<file path="config.mk">
export PLATFORM = ihp-sg13g2
export DESIGN_NAME = stage3_fast_sched
export DESIGN_NICKNAME = d
export VERILOG_FILES = /design/src/rtl/stage3_fast_sched.sv
export SDC_FILE = /design/constraint.sdc
export NUM_CORES = 1
export LEC_CHECK = 0
export BUFFER_PORTS_ARGS = -buffer_cell sg13g2_buf_2
export CELL_PAD_IN_SITES_DETAIL_PLACEMENT = 0
export CELL_PAD_IN_SITES_GLOBAL_PLACEMENT = 1
export CORE_AREA = 25 25 582 585
export DETAILED_ROUTE_END_ITERATION = 8
export DIE_AREA = 0 0 607 610
export GPL_TIMING_DRIVEN = 0
export PLACE_DENSITY_LB_ADDON = 0.12
export SETUP_SLACK_MARGIN = 0.4
export SLEW_MARGIN = 10
export SYNTH_ARGS = -nofsm -noshare
export SYNTH_HDL_FRONTEND = slang
export SYNTH_SLANG_ARGS = --single-unit
</file>
<file path="constraint.sdc">
create_clock -name clk -period 1.8 [get_ports clk]
set_clock_uncertainty 0.2 [all_clocks]
set_input_delay 0.18 -clock clk [delete_from_list [all_inputs] [get_ports clk]]
set_output_delay 0.18 -clock clk [all_outputs]
set_load 0.02 [all_outputs]
</file>
<file path="src/rtl/stage3_fast_sched.sv">
// -----------------------------------------------------------------------------
// stage3_fast_sched
//
// Serialising scheduler and field-dictionary owner for the stage-3 FAST encoder.
// Three input lanes are arbitrated round robin. One message at a time is
// presented to an external combinational encoder, together with the
// "previous value" dictionary (PID1/MC1/MT1). The encoded word is captured and
// handed downstream through a valid/ready port. The dictionary is then updated
// from the message just encoded. Because every encoding depends on the
// dictionary left by the previous message, only one message is in flight.
//
// Optional feature macro: STAGE3_SCHED_CNT_EN
//   defined   : msg_count counts words handed off downstream (wraps at 16 bits)
//   undefined : no counter register, msg_count is tied to 0
//
// Ports
//   clk, rst_n          clock (rising edge), asynchronous active-low reset
//   in_valid[2:0]       per-lane request, bit0 = lane 1
//   in_ready[2:0]       per-lane accept, one-hot or zero, combinational in IDLE
//   message_1/_2/_3     lane messages
//   dict_clear          zero the dictionary (immediately in IDLE, else deferred)
//   enc_message         registered message presented to the encoder
//   enc_field_PID1/MC1/MT1  dictionary values presented to the encoder
//   enc_fast, enc_len   encoder result, combinational from the enc_* outputs
//   out_valid/out_ready downstream handshake
//   out_fast, out_len   registered encoded word and its length
//   out_lane            source lane of the word (0..2)
//   msg_count           handed-off word count
// -----------------------------------------------------------------------------
module stage3_fast_sched #(
   parameter int MSG_W   = 256,
   parameter int FIELD_W = 8,
   parameter int PID_LSB = 16,
   parameter int MC_LSB  = 8,
   parameter int MT_LSB  = 0,
   parameter int FAST_W  = 344,
   parameter int LEN_W   = 8
) (
   input  logic               clk,
   input  logic               rst_n,
   input  logic [2:0]         in_valid,
   output logic [2:0]         in_ready,
   input  logic [MSG_W-1:0]   message_1,
   input  logic [MSG_W-1:0]   message_2,
   input  logic [MSG_W-1:0]   message_3,
   input  logic               dict_clear,
   output logic [MSG_W-1:0]   enc_message,
   output logic [FIELD_W-1:0] enc_field_PID1,
   output logic [FIELD_W-1:0] enc_field_MC1,
   output logic [FIELD_W-1:0] enc_field_MT1,
   input  logic [FAST_W-1:0]  enc_fast,
   input  logic [LEN_W-1:0]   enc_len,
   output logic               out_valid,
   input  logic               out_ready,
   output logic [FAST_W-1:0]  out_fast,
   output logic [LEN_W-1:0]   out_len,
   output logic [1:0]         out_lane,
   output logic [15:0]        msg_count
);

   typedef enum logic [1:0] {
      S_IDLE = 2'd0,
      S_LOAD = 2'd1,
      S_EMIT = 2'd2
   } state_t;

   state_t             state_q, state_d;
   logic [MSG_W-1:0]   msg_q, msg_d;
   logic [1:0]         lane_q, lane_d;
   logic [1:0]         rr_q, rr_d;          // last granted lane
   logic [FAST_W-1:0]  fast_q, fast_d;
   logic [LEN_W-1:0]   len_q, len_d;
   logic               valid_q, valid_d;
   logic [FIELD_W-1:0] pid_q, pid_d;
   logic [FIELD_W-1:0] mc_q, mc_d;
   logic [FIELD_W-1:0] mt_q, mt_d;
   logic               clr_pend_q, clr_pend_d;

   // ---------------------------------------------------------------------------
   // Round-robin arbitration. Candidates are ordered starting from the lane
   // after the last grant; the earliest requesting candidate wins.
   // ---------------------------------------------------------------------------
   function automatic logic [1:0] next_lane(input logic [1:0] l);
      return (l == 2'd2) ? 2'd0 : l + 2'd1;
   endfunction

   logic [3:0] req_ext;
   logic [1:0] cand0, cand1, cand2;
   logic       grant_vld;
   logic [1:0] grant_idx;
   logic [MSG_W-1:0] grant_msg;

   assign req_ext = {1'b0, in_valid};

   always_comb begin
      cand0     = next_lane(rr_q);
      cand1     = next_lane(cand0);
      cand2     = next_lane(cand1);
      grant_vld = |in_valid;
      grant_idx = cand2;
      if (req_ext[cand1]) grant_idx = cand1;
      if (req_ext[cand0]) grant_idx = cand0;
   end

   always_comb begin
      case (grant_idx)
         2'd0:    grant_msg = message_1;
         2'd1:    grant_msg = message_2;
         default: grant_msg = message_3;
      endcase
   end

   // Accept strobes exist only in IDLE; LOAD/EMIT never grant.
   genvar gi;
   generate
      for (gi = 0; gi < 3; gi++) begin : g_ready
         assign in_ready[gi] = (state_q == S_IDLE) && grant_vld && (grant_idx == 2'(gi));
      end
   endgenerate

   // ---------------------------------------------------------------------------
   // Next-state logic
   // ---------------------------------------------------------------------------
   always_comb begin
      state_d    = state_q;
      msg_d      = msg_q;
      lane_d     = lane_q;
      rr_d       = rr_q;
      fast_d     = fast_q;
      len_d      = len_q;
      valid_d    = valid_q;
      pid_d      = pid_q;
      mc_d       = mc_q;
      mt_d       = mt_q;
      clr_pend_d = clr_pend_q;

      case (state_q)
         S_IDLE: begin
            // Clear lands on this edge, so a message granted now is encoded
            // against the zeroed dictionary in LOAD.
            if (dict_clear) begin
               pid_d      = '0;
               mc_d       = '0;
               mt_d       = '0;
               clr_pend_d = 1'b0;
            end
            if (grant_vld) begin
               msg_d   = grant_msg;
               lane_d  = grant_idx;
               rr_d    = grant_idx;
               state_d = S_LOAD;
            end
         end

         S_LOAD: begin
            fast_d  = enc_fast;
            len_d   = enc_len;
            pid_d   = msg_q[PID_LSB +: FIELD_W];
            mc_d    = msg_q[MC_LSB  +: FIELD_W];
            mt_d    = msg_q[MT_LSB  +: FIELD_W];
            valid_d = 1'b1;
            state_d = S_EMIT;
            // A clear seen now must not disturb this update; defer it.
            if (dict_clear) clr_pend_d = 1'b1;
         end

         S_EMIT: begin
            if (dict_clear) clr_pend_d = 1'b1;
            if (out_ready) begin
               valid_d = 1'b0;
               state_d = S_IDLE;
               // A clear arriving on the handshake edge itself is honoured too.
               if (clr_pend_q || dict_clear) begin
                  pid_d = '0;
                  mc_d  = '0;
                  mt_d  = '0;
               end
               clr_pend_d = 1'b0;
            end
         end

         default: begin
            state_d = S_IDLE;
            valid_d = 1'b0;
         end
      endcase
   end

   // ---------------------------------------------------------------------------
   // State registers
   // ---------------------------------------------------------------------------
   always_ff @(posedge clk or negedge rst_n) begin
      if (!rst_n) begin
         state_q    <= S_IDLE;
         msg_q      <= '0;
         lane_q     <= '0;
         rr_q       <= 2'd2;   // so that lane 0 is considered first
         fast_q     <= '0;
         len_q      <= '0;
         valid_q    <= 1'b0;
         pid_q      <= '0;
         mc_q       <= '0;
         mt_q       <= '0;
         clr_pend_q <= 1'b0;
      end else begin
         state_q    <= state_d;
         msg_q      <= msg_d;
         lane_q     <= lane_d;
         rr_q       <= rr_d;
         fast_q     <= fast_d;
         len_q      <= len_d;
         valid_q    <= valid_d;
         pid_q      <= pid_d;
         mc_q       <= mc_d;
         mt_q       <= mt_d;
         clr_pend_q <= clr_pend_d;
      end
   end

   // ---------------------------------------------------------------------------
   // Handed-off word counter
   // ---------------------------------------------------------------------------
`ifdef STAGE3_SCHED_CNT_EN
   logic [15:0] cnt_q, cnt_d;

   always_comb begin
      cnt_d = cnt_q;
      if ((state_q == S_EMIT) && out_ready) cnt_d = cnt_q + 16'd1;  // wraps naturally
   end

   always_ff @(posedge clk or negedge rst_n) begin
      if (!rst_n) cnt_q <= '0;
      else        cnt_q <= cnt_d;
   end

   assign msg_count = cnt_q;
`else
   assign msg_count = '0;
`endif

   // ---------------------------------------------------------------------------
   // Outputs
   // ---------------------------------------------------------------------------
   assign enc_message    = msg_q;
   assign enc_field_PID1 = pid_q;
   assign enc_field_MC1  = mc_q;
   assign enc_field_MT1  = mt_q;
   assign out_valid      = valid_q;
   assign out_fast       = fast_q;
   assign out_len        = len_q;
   assign out_lane       = lane_q;

endmodule

</file>
==> results.cfg, run 1 <==
[hold_path]
hp-class = in -> reg
hold_start = in_valid[2]

[clock_tree]
insertion_delay_ps = 370
cts_buffers = 97
cts.htree.levels = 4
clk_path_buf_depth = 3
cts_sinks = 639
cts_tree = built
cts_root_buf = buf_16
cts.clk_slew.worst_paths_ps = 30

[outcome]
status = complete, but fails checks
violations = hold timing, fanout limit, setup timing

[detailed_routing]
drcViolationCount = 0
drt_iter0_markers = 2383
via_per_inst = 5.82
wl_metal4_um = 7920
highest_layer = Metal5
antenna_left = 0
wl_metal3_um = 158000
num_vias = 34184
first_pass_iters = 8
wl_metal2_um = 169000
wire_per_inst_um = 57.2
routed_wirelength_um = 336000

[job]
maxCapViolations = 0

[logic_synthesis]
yosys-top-cells-count = 639 x dfrbpq_1, 380 x a22oi_1, 354 x mux2_1, 183 x inv_1, 162 x nand2_1
yosys_warnings = 1
synthTopCellsByArea = dfrbpq_1 63%, mux2_1 13%, a22oi_1 8.2%
synth_cell_types = 23
ys_seq_elements = 639
synth_most_common_cell = dfrbpq_1
ys.flop_type = dfrbpq_1
synthCells = 2219
synth_top_area_frac = 0.625
synth_area_um2 = 50100
avgSynthCellArea_um2 = 22.6
synth_area_leader_cell = dfrbpq_1
synth_seq_area_share = 0.625

[floorplan]
core_area_um2 = 309000
tap-cell-count = 0
initial_utilization = 0.162
die_area_um2 = 370000
ios = 1781
die_y_um = 610
die_x_um = 607
rows = 147

[sta]
fmax_mhz = 524
final.period_utilization = 1.06
drv_fanout = 1
worst_pin_slew_ps = 430
whs_ps = -7.96
slew_headroom = 0.829
tns_ps = -4610
setup_viol = 74
period_needed_ps = 1910
finalHoldViolCount = 1
slew_viol_final = 0
fin_ws_ps = -108
rsz0062_at_grt = true

[grt]
grt_pass1_vias = 34598
antenna_found_initial = 68
grt_pass1_wl_um = 413000
grt_max_degree = 17
grt-ovfl-total = 0
grt_use_total = 0.110

[cells_and_area]
design.final.nets = 6998
layout-area-overhead-vs-synth_pct = 103
drive_gt1_frac = 0.393
final.fill_count = 20016

[setup_path]
cp-end-kind = register
crit_type = reg -> reg
arrival_ps = 1950
start_kind = register
cp.required_ps = 1840
path_max_fanout = 8
r2r_start = rr_q[1]
cp-startpoint = rr_q[1]

[placed_design]
portBuffers = 1762
dp_hpwl_um = 286000
place.gp.congestion = 0.679

[power_and_ir_drop]
p_per_area_nw_per_um2 = 812
cellLeakagePower_nw = 14000
p_total_mw = 82.7
peakVddDrop_v = 0.0141
layout make-up:
| type | instances | area, um^2 | share of cell area |
|---|---|---|---|
| diodes | 6 | 32.7 | 0.000321 |
| flip-flops and latches | 639 | 31300 | 0.307 |
| clock buffers | 97 | 4400 | 0.0432 |
| tie cells | 16 | 116 | 0.00114 |
| multi-input cells | 1182 | 15500 | 0.152 |
| inverters | 183 | 998 | 0.00980 |
| clock inverters | 1 | 5.44 | 0.0000534 |
| plain buffers | 214 | 4050 | 0.0398 |
| repair buffers | 3538 | 45400 | 0.446 |
state kept, by name (all words and copies together) (netlist names):
name / flops
out_fast: 344
enc_message: 256
enc_field_MC1: 8
enc_field_MT1: 8
enc_field_PID1: 8
out_len: 8
out_lane: 2
state_q: 2
clr_pend_q: 1
out_valid: 1
rr_q: 1
routing by layer:
metal / vias up / track usage
Metal1: 16048 / -
Metal2: 17027 / 0.253
Metal3: 1038 / 0.191
Metal4: 71 / 0.00121
Metal5: - / 0.00111
repair_timing:
| action | CTS | global route |
|---|---|---|
| setup endpoints to repair | 1183 | 558 |
| endpoints found under the hold margin | 614 | 255 |
| pin swaps | 129 | 151 |
| setup buffers | 78 | 39 |
| gates resized for setup | 529 | 150 |
| hold buffers | 894 | 471 |
path summary, 6_finish.rpt:
kind	endpoint	slack (ps)	cells past startpoint
max	enc_message[143]	-110	18
min	out_lane[0]	-8	5
max reg2reg	enc_message[143]	-110	18
min reg2reg	enc_message[41]	90	2
max in group asynchronous	enc_field_MC1[6]	170	7
min in group asynchronous	enc_message[3]	210	3
cell usage in the layout (no fill, tap or decap), types with 3 or more instances in the layout:
| master | instances |
|---|---|
| buf_16 | 212 |
| tielo | 16 |
| antennanp | 6 |
| dlygate4sd3_1 | 1365 |
| a221oi_1 | 156 |
| buf_1 | 265 |
| buf_4 | 69 |
| dfrbpq_1 | 638 |
| buf_8 | 102 |
| nand2_1 | 86 |
| nand2_2 | 76 |
| mux2_1 | 354 |
| a22oi_1 | 380 |
| a21oi_1 | 3 |
| inv_1 | 183 |
| buf_2 | 1836 |
| o21ai_1 | 106 |
| a21o_1 | 3 |
worst max-delay path, stage by stage, from the launching register on:
cell and delay (ps):
dfrbpq_1 180, buf_8 80, or3_1 120, o21ai_1 40, buf_4 120, buf_16 80, nor4_2 30, buf_2 90
buf_8 80, buf_16 80, buf_8 70, buf_8 70, buf_8 70, buf_16 80, buf_2 80, buf_8 80
buf_8 80, a22oi_1 80, o21ai_1 60
per-stage QoR:
step / area (um^2) / setup slack [ps] / util / hold WS [ps] / instances
floorplan: 50200 / 490 / - / 61.9 / 2234
global placement: 66200 / -8650 / 0.214 / 79.6 / 3996
global route: 102000 / -257 / 0.329 / -190 / 5872
finish: 102000 / -108 / 0.330 / -7.96 / 5876
CTS: 92200 / -191 / 0.298 / -353 / 5360
detailed placement: 68300 / -1110 / 0.221 / 86.2 / 4290
cells by family (layout without fill, tap and decap cells):
| group | after synthesis | in the layout | share of synthesized area |
|---|---|---|---|
| flip-flops | 639 | 639 | 0.625 |
| other | 1 | 22 | 0.000145 |
| AO/OA/AOI/OAI | 649 | 649 | 0.148 |
| buffers and inverters | 397 | 4033 | 0.0706 |
| multiplexers | 354 | 354 | 0.128 |
| AND/OR/NAND/NOR | 179 | 179 | 0.0272 |
power by group:
part	switching, mW	internal [mW]
Clock	4.85	7.84
Sequential	2.63	29.1
Combinational	19.6	18.7
No activity file was read; power rests on OpenSTA's default activity.
==> run 2, diff against run 1 <==
--- a/config.mk
+++ b/config.mk
@@ -8,11 +8,12 @@
 export BUFFER_PORTS_ARGS = -buffer_cell sg13g2_buf_2
 export CELL_PAD_IN_SITES_DETAIL_PLACEMENT = 0
 export CELL_PAD_IN_SITES_GLOBAL_PLACEMENT = 1
-export CORE_AREA = 25 25 582 585
+export CORE_AREA = 25 25 575 578
 export DETAILED_ROUTE_END_ITERATION = 8
-export DIE_AREA = 0 0 607 610
+export DIE_AREA = 0 0 600 603
 export GPL_TIMING_DRIVEN = 0
 export PLACE_DENSITY_LB_ADDON = 0.12
+export RECOVER_POWER = 100
 export SETUP_SLACK_MARGIN = 0.4
 export SLEW_MARGIN = 10
 export SYNTH_ARGS = -nofsm -noshare
==> constraint.sdc (replaced) <==
create_clock -name clk -period 2.4 [get_ports clk]
set_clock_uncertainty 0.2 [all_clocks]
set_input_delay 0.24 -clock clk [delete_from_list [all_inputs] [get_ports clk]]
set_output_delay 0.24 -clock clk [all_outputs]
set_load 0.02 [all_outputs]
==> run 2 against run 1 <==
  * Clock-buffer cell count unchanged
  * Sequential power down 26%
  * The run ends with fanout limit unresolved
  * Die area down 2.3%
  * Largest power group is now sequential cells
  * Critical endpoint is now out_fast[107]
  * Critical path depth down 11
  * Largest cell class unchanged
  * Wire length down 2.2%
==> results.cfg, run 2 (same netlist as run 1, synthesis figures left out) <==
[detailed_routing]
antenna_left = 0
first_pass_iters = 5
wl_metal4_um = 7690
drcViolationCount = 0
drt_iter0_markers = 2241
wl_metal2_um = 165000
num_vias = 32853
routed_wirelength_um = 329000
via_per_inst = 5.90
wire_per_inst_um = 59.1
wl_metal3_um = 156000

[setup_path]
start_kind = input port
rr_worst_depth = 15
crit-reg2reg-capture = enc_message[99]
rrSetupSlack_ps = 190
cp-end-kind = async pin
r2r_start = out_lane[0]
cp.required_ps = 2370
arrival_ps = 2240
path_max_fanout = 8
crit_type = in -> async

[hold_path]
hold_start = message_3[5]
hold_depth = 3
hold_end = enc_message[5]
hp-class = in -> reg

[placed_design]
place.gp.congestion = 0.689
place_ws_ps = -567
portBuffers = 1762
dp_hpwl_um = 283000
placed_area_um2 = 68300

[grt]
grt-ovfl-total = 0
grt_pass1_vias = 34336
grt_max_degree = 17
antenna_found_initial = 52
grt_use_total = 0.112
grt_pass1_wl_um = 408000

[sta]
finalHoldViolCount = 0
tns_ps = 0
fin_ws_ps = 133
worst_pin_slew_ps = 617
setup_viol = 0
whs_ps = 54.1
final.period_utilization = 0.944
fmax_mhz = 441
slew_viol_final = 0
slew_headroom = 0.754
period_needed_ps = 2270
drv_fanout = 2
rsz0062_at_grt = true

[cells_and_area]
fin_area_um2 = 90900
final_common_cell = buf_2
design.final.nets = 6686
layout-area-overhead-vs-synth_pct = 81.6
drive_gt1_frac = 0.249
largest_register_ffs = 344
final_cell_mix = 1190 x buf_2, 1121 x dlygate4sd3_1, 1035 x buf_1

[floorplan]
die_y_um = 603
tap-cell-count = 0
rows = 145
initial_utilization = 0.166
ios = 1781
die_area_um2 = 362000
die_x_um = 600
core_area_um2 = 301000

[clock_tree]
cts.clk_slew.worst_paths_ps = 30
insertion_delay_ps = 370
cts_sinks = 639
cts_root_buf = buf_16
clk_path_buf_depth = 3
cts_tree = built
cts_buffers = 97
cts.htree.levels = 4

[outcome]
violations = fanout limit
status = complete, but fails checks

[power_and_ir_drop]
p_per_area_nw_per_um2 = 618
cellLeakagePower_nw = 13900
peakVddDrop_v = 0.00924
p_total_mw = 56.2

[job]
maxCapViolations = 0
## run 2: metal layers
layer	GRT usage	up-vias	part of all wire
Metal3	0.193	904	0.47
Metal5	0.000463	-	0.0022
Metal1	-	15417	-
Metal4	0.000990	72	0.023
Metal2	0.258	16460	0.50
## run 2: cell type report
type	instances	area (um^2)
fill	20201	210000
timing repair buffer	3226	36400
sequential	639	31300
multi-input combinational	1182	15200
clock buffer	97	4400
buffer	214	2370
inverter	183	998
tie	16	116
antenna	14	76.2
clock inverter	1	5.44
## run 2: how the worst max path moves through the flow
stage / start / to / slack [ps] / cells past startpoint
floorplan: in_valid[0] / in_ready[2] / 970 / 7
global placement: rst_n / enc_message[119] / -8110 / 1
detailed placement: in_valid[2] / enc_message[64] / -570 / 11
CTS: rr_q[1] / in_ready[2] / 210 / 11
global route: state_q[0] / out_fast[46] / 90 / 9
finish: rst_n / out_fast[107] / 130 / 7
## run 2: per-stage QoR
stage	utilization	std cells
floorplan	-	2234
finish	0.302	5572
global route	0.302	5565
global placement	0.220	3996
detailed placement	0.227	4289
CTS	0.292	5306
## run 2: worst max-delay path, cell delays in order
cell and delay (ps):
buf_2 50, buf_1 470, buf_1 360, buf_1 280, buf_1 240, buf_1 280, buf_1 310
## run 2: report_power, final
group	internal [mW]	switching (mW)
Sequential	21.8	1.79
Clock	5.88	3.64
Combinational	9.00	14.0
Total	36.7	19.4
## run 2: what timing repair did
item | CTS | global route
setup endpoints to repair | 371 | 297
hold buffers | 885 | 236
resized for setup | 111 | 99
pin swaps | 15 | 32
setup buffers | 34 | 16
endpoints found under the hold margin | 612 | 236
